### src/rtl/irq_seq.sv
// -----------------------------------------------------------------------------
// irq_seq -- interrupt entry / return sequencer for a small 8-bit CPU.
//
// On an accepted interrupt at an instruction boundary, the current PC and flags
// are captured and pushed through the stack unit. The PC is then vectored to
// IRQ_VECTOR, and the flags are reloaded with interrupts masked and the
// interrupt-active bit set. On RTI, PC and flags are popped and restored.
//
// Ports
//   clk, rst          : clock; asynchronous active-low reset
//   irq               : level interrupt request
//   instr_boundary    : instruction completed, next fetch not yet started
//   rti_req           : decoded RTI
//   pc_in, flags_in   : live CPU PC / flags
//   stack_op_end      : stack unit finished the current push/pop
//   stack_pc/_flags   : values returned by a pop
//   stack_op_ongoing  : stack request, held until stack_op_end
//   push_or_pop       : 1 = push, 0 = pop
//   stack_pc_out/_flags_out : values to push
//   cpu_stall         : freezes fetch/execute
//   pc_load/pc_val, flags_load/flags_val : one-cycle CPU register loads
//   irq_ack           : one-cycle pulse on interrupt entry
// -----------------------------------------------------------------------------
module irq_seq #(
    parameter logic [7:0] IRQ_VECTOR = 8'h01,
    parameter int         IE_BIT     = 4,
    parameter int         IF_BIT     = 5
) (
    input  logic       clk,
    input  logic       rst,
    input  logic       irq,
    input  logic       instr_boundary,
    input  logic       rti_req,
    input  logic [7:0] pc_in,
    input  logic [5:0] flags_in,
    input  logic       stack_op_end,
    input  logic [7:0] stack_pc,
    input  logic [5:0] stack_flags,
    output logic       stack_op_ongoing,
    output logic       push_or_pop,
    output logic [7:0] stack_pc_out,
    output logic [5:0] stack_flags_out,
    output logic       cpu_stall,
    output logic       pc_load,
    output logic [7:0] pc_val,
    output logic       flags_load,
    output logic [5:0] flags_val,
    output logic       irq_ack
);

    typedef enum logic [2:0] {
        ST_IDLE    = 3'd0,
        ST_PUSH    = 3'd1,
        ST_VECTOR  = 3'd2,
        ST_POP     = 3'd3,
        ST_RESTORE = 3'd4
    } state_t;

    state_t     state_reg, state_next;
    logic [7:0] cap_pc_reg;
    logic [5:0] cap_flags_reg;
    logic [7:0] pop_pc_reg;
    logic [5:0] pop_flags_reg;
    logic       capture_en;
    logic       pop_latch_en;
    logic       entry_ok;
    logic [5:0] vector_flags;

    // An interrupt is only taken while enabled and not already in a handler;
    // the IF check is what blocks nesting until RTI restores the old flags.
    assign entry_ok = instr_boundary & irq & flags_in[IE_BIT] & ~flags_in[IF_BIT];

    // Handler-entry flags: captured flags with IE cleared and IF set.
    genvar gi;
    generate
        for (gi = 0; gi < 6; gi++) begin : g_vec_flags
            if (gi == IE_BIT) begin : g_ie
                assign vector_flags[gi] = 1'b0;
            end else if (gi == IF_BIT) begin : g_if
                assign vector_flags[gi] = 1'b1;
            end else begin : g_keep
                assign vector_flags[gi] = cap_flags_reg[gi];
            end
        end
    endgenerate

    always_ff @(posedge clk or negedge rst) begin
        if (!rst) begin
            state_reg     <= ST_IDLE;
            cap_pc_reg    <= 8'h00;
            cap_flags_reg <= 6'h00;
            pop_pc_reg    <= 8'h00;
            pop_flags_reg <= 6'h00;
        end else begin
            state_reg <= state_next;
            if (capture_en) begin
                cap_pc_reg    <= pc_in;
                cap_flags_reg <= flags_in;
            end
            if (pop_latch_en) begin
                pop_pc_reg    <= stack_pc;
                pop_flags_reg <= stack_flags;
            end
        end
    end

    // Pushed values come straight from the capture registers, which are
    // cleared by reset, so these outputs are zero while reset is asserted.
    assign stack_pc_out    = cap_pc_reg;
    assign stack_flags_out = cap_flags_reg;

    always_comb begin
        state_next       = state_reg;
        capture_en       = 1'b0;
        pop_latch_en     = 1'b0;
        stack_op_ongoing = 1'b0;
        push_or_pop      = 1'b0;
        cpu_stall        = 1'b0;
        pc_load          = 1'b0;
        pc_val           = 8'h00;
        flags_load       = 1'b0;
        flags_val        = 6'h00;
        irq_ack          = 1'b0;
        case (state_reg)
            ST_IDLE: begin
                // RTI takes priority; a pending interrupt retries at a later boundary.
                if (rti_req) begin
                    state_next = ST_POP;
                    cpu_stall  = 1'b1;
                end else if (entry_ok) begin
                    state_next = ST_PUSH;
                    capture_en = 1'b1;
                    cpu_stall  = 1'b1;
                end
            end
            ST_PUSH: begin
                stack_op_ongoing = 1'b1;
                push_or_pop      = 1'b1;
                cpu_stall        = 1'b1;
                if (stack_op_end) begin
                    state_next = ST_VECTOR;
                end
            end
            ST_VECTOR: begin
                cpu_stall  = 1'b1;
                pc_load    = 1'b1;
                pc_val     = IRQ_VECTOR;
                flags_load = 1'b1;
                flags_val  = vector_flags;
                irq_ack    = 1'b1;
                state_next = ST_IDLE;
            end
            ST_POP: begin
                stack_op_ongoing = 1'b1;
                cpu_stall        = 1'b1;
                if (stack_op_end) begin
                    pop_latch_en = 1'b1;
                    state_next   = ST_RESTORE;
                end
            end
            ST_RESTORE: begin
                cpu_stall  = 1'b1;
                pc_load    = 1'b1;
                pc_val     = pop_pc_reg;
                flags_load = 1'b1;
                flags_val  = pop_flags_reg;
                state_next = ST_IDLE;
            end
            default: begin
                state_next = ST_IDLE;
            end
        endcase
    end

endmodule
### config.mk
export PLATFORM = asap7
export DESIGN_NAME = irq_seq
export DESIGN_NICKNAME = d
export VERILOG_FILES = /design/src/rtl/irq_seq.sv
export SDC_FILE = /design/constraint.sdc
export NUM_CORES = 1
export LEC_CHECK = 0
export ABC_AREA = 1
export BUFFER_PORTS_ARGS = -buffer_cell BUFx3_ASAP7_75t_R
export CAP_MARGIN = 20
export CORE_UTILIZATION = 40
export CORNER = BC
export CTS_BUF_LIST = BUFx8_ASAP7_75t_R
export DETAILED_ROUTE_END_ITERATION = 6
export PLACE_DENSITY = 0.67
export SKIP_CTS_REPAIR_TIMING = 1
export SKIP_LAST_GASP = 1
export SYNTH_ARGS = -nofsm -noshare
export SYNTH_HDL_FRONTEND = slang
export SYNTH_SLANG_ARGS = --single-unit
### constraint.sdc
# times in ps, capacitances in fF
create_clock -name clk -period 180 [get_ports clk]
set_clock_uncertainty 5 [all_clocks]
set_input_delay 9 -clock clk [delete_from_list [all_inputs] [get_ports clk]]
set_output_delay 9 -clock clk [all_outputs]
set_load 1 [all_outputs]
==> Word level (Yosys, flattened, before mapping) <==
Index checks and enable logic that the tools add are counted.
{ "op_classes": {"eq_ne": 7, "mux": 18, "bitwise_logic": 4, "reduce_logical": 5} }
{ "ops": {"columns": ["cell", "count"], "rows": [
  ["8-bit one-hot mux with 2 select lines", 1],
  ["3-bit two-way mux", 4],
  ["6-bit one-hot mux with 2 select lines", 1],
  ["1-bit two-way mux", 10],
  ["3-bit one-hot mux with 3 select lines", 1],
  ["3-bit by 2-bit == test with 1-bit output (second input constant)", 2],
  ["2-bit != test (second input constant)", 2],
  ["2-bit OR reduction", 2],
  ["4-bit OR reduction", 1],
  ["1-bit AND", 3],
  ["3-bit by 1-bit == test with 1-bit output (second input constant)", 1],
  ["3-bit == test (second input constant)", 1],
  ["3-bit logical NOT", 1],
  ["3-bit != test (second input constant)", 1],
  ["3-bit AND reduction", 1],
  ["1-bit one-hot mux with 2 select lines", 1],
  ["1-bit inverter", 1]
]} }
{ "word_totals": {"regBits": 31, "output_inout_bits": 34} }

==> Logic depth before layout (Yosys ltp) <==
Gate-level depths: netlist of the first run.
{ "logic_depth": {"ltp_word": 6, "depth_mapped": 7} }

==> Least setup slack after synthesis of the first run <==
Ideal clock, no wire load.
{ "synth_timing": {"path_type": "register to register", "startpoint": "reg state_reg[1]", "endpoint": "reg cap_flags_reg[3] (netlist: stack_flags_out[3])", "setup_ps": 14.9, "arrival_ps": 154.0, "t_required_ps": 160.1, "setup_slack_ps": 6.1, "stages_incl_launch_ff": 7, "path_buffers": 1, "period_less_slack_ps": 173.9, "cell_sequence": "DFFASRHQNx1 NAND2x2 NOR3x2 INVx4 BUFx6f OAI21x1 NAND2x2"} }
{ "synth_between": {"elab_chain_cells": 2} }
{ "synth_lines": {"columns": ["element", "line", "rtl"], "rows": [
  ["start, declared", "59", "state_t state_reg, state_next;"],
  ["start signal, assigned", "95", "state_reg <= state_next;"],
  ["3-bit logical NOT", "124", "case (state_reg)"],
  ["1-bit two-way mux", "124", null],
  ["end signal, assigned", "98", "cap_flags_reg <= flags_in;"],
  ["end, declared", "61", "logic [5:0] cap_flags_reg;"]
]} }
No other way between the ends.
A chain may end at the register's enable or synchronous reset.

==> Worst setup path after layout of the first run <==
{ "layout_timing": {"startpoint": "reg state_reg[1]", "endpoint": "out flags_val[1]"} }
{ "layout_between": {"elab_chain_cells": 2, "elab_cells_between_ends": 3, "cone_classes": "eq/ne: 2; mux: 1"} }
{ "layout_lines": {"columns": ["element", "line", "rtl"], "rows": [
  ["3-bit == test or 3-bit by 2-bit == test with 1-bit output (tied branches)", "124", null],
  ["6-bit one-hot mux with 2 select lines *", "124", null],
  ["end, declared", "47", "output logic [5:0] flags_val,"]
]} }
Every way passes the cells marked *; elsewhere a longest branch is shown, timed or not.

==> results of run 1 <==
[power groups by stage]
| stage | Clock, mW | Combinational [mW] | Sequential [mW] |
|---|---|---|---|
| finish | 0.222 | 0.846 | 0.459 |
| global route | 0.233 | 0.891 | 0.464 |
| CTS | 0.225 | 0.802 | 0.460 |
| detailed placement | 0 | 0.799 | 0.465 |
| global placement | 0 | 0.795 | 0.463 |
| floorplan | 0 | 0.573 | 0.468 |
[final timing paths]
kind / end / slack [ps] / cells past startpoint
setup / recovery: flags_val[1] / -10 / 4
hold / removal: state_reg[1]$_DFFE_PN0P_ / 0.3 / 5
setup reg to reg: stack_pc_out[6]$_DFFE_PN0P_ / 0.7 / 6
hold reg to reg: stack_flags_out[5]$_DFFE_PN0P_ / 40 / 2
max in group asynchronous: stack_pc_out[7]$_DFFE_PN0P_ / 142 / 3
min in group asynchronous: stack_pc_out[4]$_DFFE_PN0P_ / 4 / 3
[layer usage]
metal / vias to the layer above / routed length [um] / track usage, %
M7: - / 0 / 0
M6: 0 / 0 / 0
M5: 0 / 38 / 3.709
M4: 44 / 46 / 2.351
M3: 119 / 281 / 12.03
M2: 1140 / 202 / 12.30
M1: 884 / - / -
[worst max-delay path, stage by stage (launching register included)]
cell and delay [ps]:
DFFASRHQNx1 57, NAND2x2 26, NOR2x2 20, AO22x1 22, BUFx3 13
[cells in the final DEF, fill, tap and decap left out, types with 2 or more instances in the layout]
cell type	count
AND2x2	8
AND3x1	2
AO21x1	3
AO22x1	4
BUFx2	56
BUFx3	74
BUFx6f	3
BUFx8	5
DFFASRHQNx1	31
INVx1	36
INVx2	3
NAND2x1	34
NAND2x2	28
NAND3x1	12
NOR2x1	3
NOR2x2	4
OAI21x1	16
OR4x1	2
TIEHIx1	31
[synthesized netlist by cell type (2+ instances only)]
| master | count |
|---|---|
| BUFx3 | 2 |
| NAND3x1 | 12 |
| NOR2x1 | 4 |
| DFFASRHQNx1 | 31 |
| BUFx2 | 2 |
| NOR2x2 | 2 |
| OR4x1 | 2 |
| NAND2x1 | 35 |
| INVx2 | 2 |
| NAND2x2 | 27 |
| AND2x2 | 8 |
| AO21x1 | 3 |
| BUFx6f | 4 |
| BUFx12f | 2 |
| AO22x1 | 4 |
| AND3x1 | 2 |
| OAI21x1 | 16 |
| INVx1 | 34 |
[final cells by class]
class | count | area [sq um]
inverter | 38 | 1.808
clock buffer | 5 | 0.8748
sequential | 31 | 11.75
tie | 31 | 1.356
multi-input combinational | 119 | 14.07
clock inverter | 3 | 0.1458
timing repair buffer | 133 | 10.99
fill | 399 | 27.70
tap | 62 | 1.808
[metrics by stage]
step | TNS, ps | instance area (sq um) | total power [mW]
3_5_place_dp | 0 | 37.18 | 1.264
3_3_place_gp | 0 | 37.18 | 1.259
2_1_floorplan | 0 | 30.15 | 1.042
6_report | -101.0 | 42.81 | 1.527
5_1_grt | -169.0 | 42.81 | 1.587
4_1_cts | -430.5 | 38.20 | 1.487
[logic make-up after synthesis]
kind of cell    after synthesis
other cells                   1
simple gates                 93
buf+inv                      48
flops                        31
compound gates               25
==> impl_metrics.json, run 1 <==
{
  "vias_per_cell": 5.182,
  "power.internal_uw": 916.5,
  "maxSlewHeadroom_pct": 67.68,
  "min_period_ps": 189.8,
  "synth_comb_area_leader": "simple AND/OR/NAND/NOR gates",
  "min_period_over_period_pct": 105.5,
  "worst_pin_slew_ps": 103.4,
  "startpoint_type": "flop",
  "min_from": "rti_req",
  "startpoint": "state_reg[1]$_DFFE_PN0P_",
  "worstPathRequired_ps": 166,
  "synth_ff_type": "DFFASRHQNx1",
  "dr_total_vias": 2187,
  "core_sq_um": 70.51,
  "synthTopCellsByArea": "DFFASRHQNx1 (41%), NAND2x2 (14%), NAND2x1 (11%), NAND3x1 (6.7%), OAI21x1 (6.5%)",
  "num-nets-final": 393,
  "cp.arrival_ps": 176,
  "avgSynthCellArea_sq_um": 0.1457,
  "synth_cells": 198,
  "h-tree-depth": 2,
  "leakage_nw": 23.97,
  "synthSimpleGateAreaFrac_pct": 37.92,
  "wl_per_cell_um": 1.348,
  "cts_max_path_buffers": 2,
  "r2r_start": "state_reg[1]$_DFFE_PN0P_",
  "remaining_drc_errors": 0,
  "p_comb_share_pct": 55.4,
  "routed_wl_um": 569,
  "yosys_warnings": 1,
  "seq_power_share_pct": 30.1,
  "power_density_nw_per_um2": 35680,
  "yosys.area.top_type": "DFFASRHQNx1",
  "place_hpwl_um": 413.5,
  "cts-root-buf": "BUFx8",
  "synth-seq-cells": 31,
  "dp_cells": 354,
  "hold_viol": 0,
  "p_sw_share_pct": 39.99,
  "cap_violations": 0,
  "pwr-share-clk_pct": 14.5,
  "worst_slack_ps": -9.846,
  "num_rows": 31,
  "grt_usage_pct": 6.163,
  "die_area_sq_um": 110.1,
  "fmax_mhz": 5267,
  "final_cells": 422,
  "drv_slew": 0,
  "hold_path_class": "input pin to flop",
  "first_global_vias": 1912,
  "initial_utilization_pct": 40.90,
  "drt_iter0_markers": 24,
  "grt_pass1_wl_um": 851,
  "synth_seq_area_share_pct": 40.75,
  "post-route-util_pct": 60.71,
  "drt_first_pass_iters": 3,
  "async_flop_share_pct": 100.0,
  "dp_slack_ps": 8.091,
  "cts_tree": "built",
  "grt_setup_unrepaired": "yes",
  "crit_path_end_kind": "output port",
  "die_h_um": 10.49,
  "synth-compound-area-share_pct": 9.960,
  "setup_viol": 15,
  "synth_cell_type_count": 24,
  "run_status": "finished with violations",
  "cts_made_buffers": 5,
  "dieWidth_um": 10.49,
  "critPathKind": "flop to output port",
  "drive_gt1_share_pct": 51.67,
  "gp_congestion": 0.5132,
  "ant_nets": 0,
  "synth_fa_ha_area_share_pct": 0,
  "irDropWorstVdd_mv": 7.557,
  "synth_xor_area_share_pct": 0,
  "clock_latency_ps": 35,
  "ios": 68,
  "grt_max_degree": 32,
  "synth_top_area_share_pct": 40.75,
  "port_buffers": 67,
  "synth_area_sq_um": 28.84,
  "violations": "setup timing",
  "areaGrowthSynthToFinish_pct": 48.43,
  "numClockSinks": 31,
  "power_switching_uw": 610.8,
  "grt_overflow": 0,
  "antennaDiodeCount": 0,
  "whs_ps": 0.3054,
  "cp_max_fo": 7,
  "path_clk_slew_ps": 10
}
Note: power is estimated with default switching activity, not from simulation.
==> inputs of run 2 (changes only) <==
clock period = 245 ps   (was 180 ps; I/O delays follow)
==> run 2 against run 1 <==
  * The run now ends clean
  * Non-clock buffer count shrank 15
  * Flip-flop and latch count is the same
  * Largest cell class unchanged
  * Final cell count shrank 3.8%
  * Global-route usage grew 0.081 points
  * Critical path depth is the same
  * Combinational power shrank 32%
  * Via count shrank 2.8%
  * Register-to-register slack gained 54 ps
  * Sequential power shrank 25%
  * Wire length shrank 3.2%
  * Total power shrank 29%
  * Largest power group unchanged
  * Sequential share of layout area grew 1.1 points
==> impl_metrics.json, run 2 (same netlist as run 1, synthesis figures left out) <==
{
  "port_buffers": 67,
  "drv_slew": 0,
  "initial_utilization_pct": 40.90,
  "hold_viol": 0,
  "n_fill_cell": 405,
  "power_density_nw_per_um2": 26360,
  "grt_busiest_layer": "M3",
  "first_global_vias": 1947,
  "cp_max_fo": 14,
  "min_period_ps": 220.5,
  "cts-root-buf": "BUFx8",
  "worstPathRequired_ps": 228,
  "setup_viol": 0,
  "cap_violations": 0,
  "ios": 68,
  "grt_use_m3_pct": 12.34,
  "min_period_over_period_pct": 90.01,
  "worst_pin_slew_ps": 105.7,
  "post-route-util_pct": 58.42,
  "place_hpwl_um": 409.6,
  "cts_made_buffers": 5,
  "dieWidth_um": 10.49,
  "gp_congestion": 0.4988,
  "num_rows": 31,
  "cp.arrival_ps": 203,
  "numClockSinks": 31,
  "grt_max_degree": 32,
  "irDropWorstVdd_mv": 4.923,
  "most-common-layout-cells": "BUFx3 (71), BUFx2 (47), INVx1 (36)",
  "ant_nets": 0,
  "layout_commonest_cell": "BUFx3",
  "remaining_drc_errors": 0,
  "final_cells": 406,
  "seq_power_share_pct": 31.6,
  "routed_wl_um": 551,
  "wl_per_cell_um": 1.357,
  "dp_slack_ps": 58.00,
  "areaGrowthSynthToFinish_pct": 42.82,
  "core_sq_um": 70.51,
  "antennaDiodeCount": 0,
  "crit_path_end_kind": "output port",
  "drt_iter0_markers": 19,
  "drive_gt1_share_pct": 48.84,
  "h-tree-depth": 2,
  "pwr-share-clk_pct": 15.2,
  "startpoint_type": "flop",
  "use_m2_pct": 12.20,
  "grt_setup_unrepaired": "no",
  "p_sw_share_pct": 40.12,
  "dr_total_vias": 2126,
  "die_h_um": 10.49,
  "maxSlewHeadroom_pct": 66.98,
  "p_comb_share_pct": 53.2,
  "fmax_mhz": 4535,
  "grt_pass1_wl_um": 876,
  "dp_cells": 351,
  "run_status": "completed",
  "setup_tns_ps": 0,
  "grt_overflow": 0,
  "drt_first_pass_iters": 3,
  "grtUsagem4_pct": 3.196,
  "vias_per_cell": 5.236,
  "clock_latency_ps": 35,
  "critPathKind": "flop to output port",
  "cts_max_path_buffers": 2,
  "worst_slack_ps": 24.48,
  "cts_tree": "built",
  "path_clk_slew_ps": 11,
  "die_area_sq_um": 110.1,
  "fin_total_pwr_mw": 1.086,
  "grt_usage_pct": 6.244,
  "power.internal_uw": 650.0,
  "power_switching_uw": 435.5,
  "leakage_nw": 22.54,
  "hold_path_class": "input pin to flop",
  "num-nets-final": 377
}
-- run 2: cell count changes in the layout (fill, tap and decap cells not counted) --
cell,change
BUFx2,-9
BUFx6f,-3
NAND2x1,+1
NOR2x2,-2
NOR2x1,+1
BUFx3,-3
NAND2x2,-1
-- run 2: worst max-delay path, stage by stage (launching register included) --
cell         delay (ps)
DFFASRHQNx1          61
NAND2x2              28
NOR2x1               35
AND2x2               28
BUFx3                13
-- run 2: per-stage QoR --
stage	instance area [sq um]	hold WS [ps]
6_report	41.19	0.7707
4_1_cts	37.76	-19.85
3_5_place_dp	36.74	17.18
2_1_floorplan	30.15	-9.654
5_1_grt	41.19	0.2420
3_3_place_gp	36.74	16.92
-- run 2: power groups by stage --
stage	clock [mW]	combinational, mW	sequential [mW]
global placement	0	0.562	0.346
floorplan	0	0.421	0.344
CTS	0.167	0.569	0.343
finish	0.165	0.577	0.343
detailed placement	0	0.566	0.347
global route	0.173	0.611	0.348
-- run 2: area by class of cell --
| class | count | area, sq um | share of cell area (%) |
|---|---|---|---|
| timing repair buffer | 118 | 9.637 | 23.40 |
| sequential | 31 | 11.75 | 28.53 |
| tap | 62 | 1.808 | 4.389 |
| tie | 31 | 1.356 | 3.292 |
| inverter | 38 | 1.808 | 4.389 |
| clock inverter | 3 | 0.1458 | 0.3540 |
| multi-input combinational | 118 | 13.81 | 33.52 |
| clock buffer | 5 | 0.8748 | 2.124 |
-- run 2: routing by layer --
metal / wire length [um] / vias to the layer above / part of all wire [%]
M7: 0 / - / 0
M6: 0 / 0 / 0
M5: 38 / 0 / 6.9
M4: 49 / 44 / 8.9
M3: 272 / 108 / 49
M2: 190 / 1123 / 34
M1: - / 851 / -
-- run 2: final timing paths --
check / slack (ps) / startpoint / end / cells after the start
worst min register to register: 40 / stack_pc_out[7]$_DFFE_PN0P_ / stack_pc_out[7]$_DFFE_PN0P_ / 3
worst max register to register: 55 / state_reg[1]$_DFFE_PN0P_ / stack_pc_out[1]$_DFFE_PN0P_ / 5
worst max-delay path: 24 / state_reg[1]$_DFFE_PN0P_ / pc_val[3] / 4
min in group asynchronous: 8 / rst / stack_pc_out[4]$_DFFE_PN0P_ / 3
worst min-delay path: 0.8 / pc_in[7] / stack_pc_out[7]$_DFFE_PN0P_ / 4
max in group asynchronous: 203 / rst / stack_pc_out[1]$_DFFE_PN0P_ / 3
==> inputs of run 3 (changes only) <==
ABC_AREA = default   (was 1)
PLACE_DENSITY = 0.7   (was 0.67)
==> run 3 against run 2 <==
  * Register-to-register slack got worse by 3 ps
  * Final cell count down 12%
  * Worst hold slack gained 0.087 ps
  * Synthesized cell count fell by 22%
  * First-iteration DRC count decreased by 84%
  * Count of clock-buffer cells in the layout grew 1
  * Critical path type unchanged
  * Critical endpoint is now pc_val[6]
  * Largest power group unchanged
==> impl_metrics.json, run 3 <==
{
  "synth_cell_type_count": 23,
  "irDropWorstVdd_mv": 5.688,
  "fmax_mhz": 4342,
  "place_hpwl_um": 342.1,
  "use_m2_pct": 12.61,
  "first_global_vias": 1739,
  "layout_commonest_cell": "BUFx3",
  "dieWidth_um": 9.591,
  "power_density_nw_per_um2": 30090,
  "run_status": "completed",
  "synth_cells": 155,
  "crit_top_cell": "BUFx3",
  "min_period_over_period_pct": 94.00,
  "critPathKind": "flop to output port",
  "grt_overflow": 0,
  "yosys.area.top_type": "DFFASRHQNx1",
  "synth-seq-cells": 31,
  "die_h_um": 9.591,
  "numClockSinks": 31,
  "cp_slowest_stage_delay_ps": 60,
  "ant_nets": 0,
  "gp_congestion": 0.5195,
  "maxSlewHeadroom_pct": 68.52,
  "cp_max_fo": 8,
  "grt_busiest_layer": "M2",
  "h-tree-depth": 2,
  "grt_pass1_wl_um": 734,
  "drive_gt1_share_pct": 53.77,
  "r2r_start": "state_reg[2]$_DFFE_PN0P_",
  "synth_top_area_share_pct": 50.98,
  "rrSetupSlack_ps": 51,
  "startpoint_type": "flop",
  "vias_per_cell": 5.384,
  "remaining_drc_errors": 0,
  "cap_violations": 0,
  "yosys_warnings": 1,
  "clock_latency_ps": 35,
  "cts-root-buf": "BUFx8",
  "wl_per_cell_um": 1.320,
  "holdPathEnd": "state_reg[0]$_DFFE_PN0P_",
  "drv_slew": 0,
  "synth_ff_type": "DFFASRHQNx1",
  "worst_pin_slew_ps": 100.7,
  "grt_max_degree": 32,
  "setup_viol": 0,
  "worstPathRequired_ps": 228,
  "cts_max_path_buffers": 2,
  "synth_seq_area_share_pct": 50.98,
  "cts_made_buffers": 5,
  "grt_setup_unrepaired": "no",
  "r2r_cells": 5,
  "hold_viol": 0,
  "rr_endpoint": "pop_pc_reg[5]$_DFFE_PN0P_",
  "drt_first_pass_iters": 2,
  "async_flop_share_pct": 100.0,
  "cts_tree": "built",
  "areaGrowthSynthToFinish_pct": 55.34,
  "grt_use_m3_pct": 11.76,
  "core_sq_um": 55.11,
  "num-nets-final": 339,
  "crit_path_end_kind": "output port",
  "die_area_sq_um": 91.99,
  "path_clk_slew_ps": 10,
  "min_from": "rti_req",
  "setup_tns_ps": 0,
  "cp.arrival_ps": 213,
  "avgSynthCellArea_sq_um": 0.1487,
  "antennaDiodeCount": 0,
  "min_period_ps": 230.3,
  "most-common-layout-cells": "BUFx3 (71), BUFx2 (55), DFFASRHQNx1 (31), TIEHIx1 (31), INVx1 (21)",
  "synth_top_cells_by_count": "DFFASRHQNx1 (31), INVx1 (21), OA21x2 (17)",
  "synth_area_sq_um": 23.05,
  "ios": 68,
  "grt_usage_pct": 6.409,
  "yosysMostFrequentCell": "DFFASRHQNx1",
  "leakage_nw": 18.25,
  "synthTopCellsByArea": "DFFASRHQNx1 (51%), OA21x2 (7.5%), AOI21x1 (6.1%), NAND2x1 (6.1%), AO21x2 (4.0%)",
  "hold_path_depth": 3,
  "grtUsagem4_pct": 3.057,
  "whs_ps": 0.8582,
  "hold_path_class": "input pin to flop",
  "cp_slowest_cell": "DFFASRHQNx1",
  "dr_total_vias": 1933,
  "routed_wl_um": 474,
  "num_rows": 27,
  "initial_utilization_pct": 41.83,
  "path_cells": "INVx2 -> OR3x1 -> BUFx3 -> NOR2x1 -> BUFx3",
  "drt_iter0_markers": 3,
  "port_buffers": 67
}
==> run 3: cell types whose count changed after synthesis, sizes merged, moves of 6 or more <==
cell   delta
NAND2    -46
OA21     +16
INV      -15
OAI21    -14
AOI21    +12
NAND3    -12
AO21     +11
AND2      -6
==> run 3: cells by family (layout without fill, tap and decap cells) <==
| group | count (synthesis) | count (layout) | synth area share [%] |
|---|---|---|---|
| AOI/OAI and AO/OA | 50 | 50 | 23.53 |
| DFF | 31 | 31 | 50.98 |
| and+or+nand+nor | 37 | 37 | 14.48 |
| buffers and inverters | 36 | 156 | 10.82 |
| other | 1 | 31 | 0.1898 |
==> run 3: stage by stage <==
stage	utilization (%)	setup WS, ps	power (mW)	instances	instance area (sq um)
6_report	64.97	14.70	1.077	359	35.81
3_5_place_dp	55.69	54.57	0.8864	297	30.69
3_3_place_gp	55.69	56.33	0.8842	297	30.69
2_1_floorplan	-	71.36	0.7376	185	24.36
4_1_cts	57.70	16.55	1.063	304	31.80
5_1_grt	64.97	7.694	1.116	359	35.81
==> run 3: layer usage <==
layer / routed length (um) / vias to the layer above
M7: 0 / -
M1: - / 762
M5: 41 / 0
M6: 0 / 0
M3: 231 / 107
M2: 159 / 1019
M4: 42 / 45
==> run 3: worst max-delay path by stage <==
stage | start | to
6_report | state_reg[0]$_DFFE_PN0P_ | pc_val[6]
4_1_cts | state_reg[0]$_DFFE_PN0P_ | pc_val[6]
5_1_grt | state_reg[0]$_DFFE_PN0P_ | pc_val[6]
3_5_place_dp | state_reg[0]$_DFFE_PN0P_ | pc_val[1]
2_1_floorplan | state_reg[1]$_DFFE_PN0P_ | pc_load
3_3_place_gp | state_reg[0]$_DFFE_PN0P_ | flags_val[4]
==> run 3: critical path, delay by kind of cell, from the launching register on <==
family	cells	cell delay [ps]
AND/OR/NAND/NOR	2	55
buffers and inverters	3	60
flip-flops	1	60
==> run 3: area by class of cell <==
| class | instances | area (sq um) |
|---|---|---|
| Multi-Input combinational cell | 87 | 8.763 |
| Fill cell | 311 | 19.30 |
| Inverter | 23 | 1.035 |
| Clock buffer | 6 | 1.050 |
| Timing Repair Buffer | 126 | 10.22 |
| Clock inverter | 1 | 0.05832 |
| Sequential cell | 31 | 11.75 |
| Tie cell | 31 | 1.356 |
| Tap cell | 54 | 1.575 |
==> run 3: power by group <==
| group | switching [mW] | leakage (nW) | internal [mW] |
|---|---|---|---|
| sequential | 0.0930 | 3.77 | 0.331 |
| combinational | 0.185 | 13.5 | 0.290 |
| clock | 0.0664 | 0.946 | 0.112 |
| total | 0.345 | 18.3 | 0.733 |
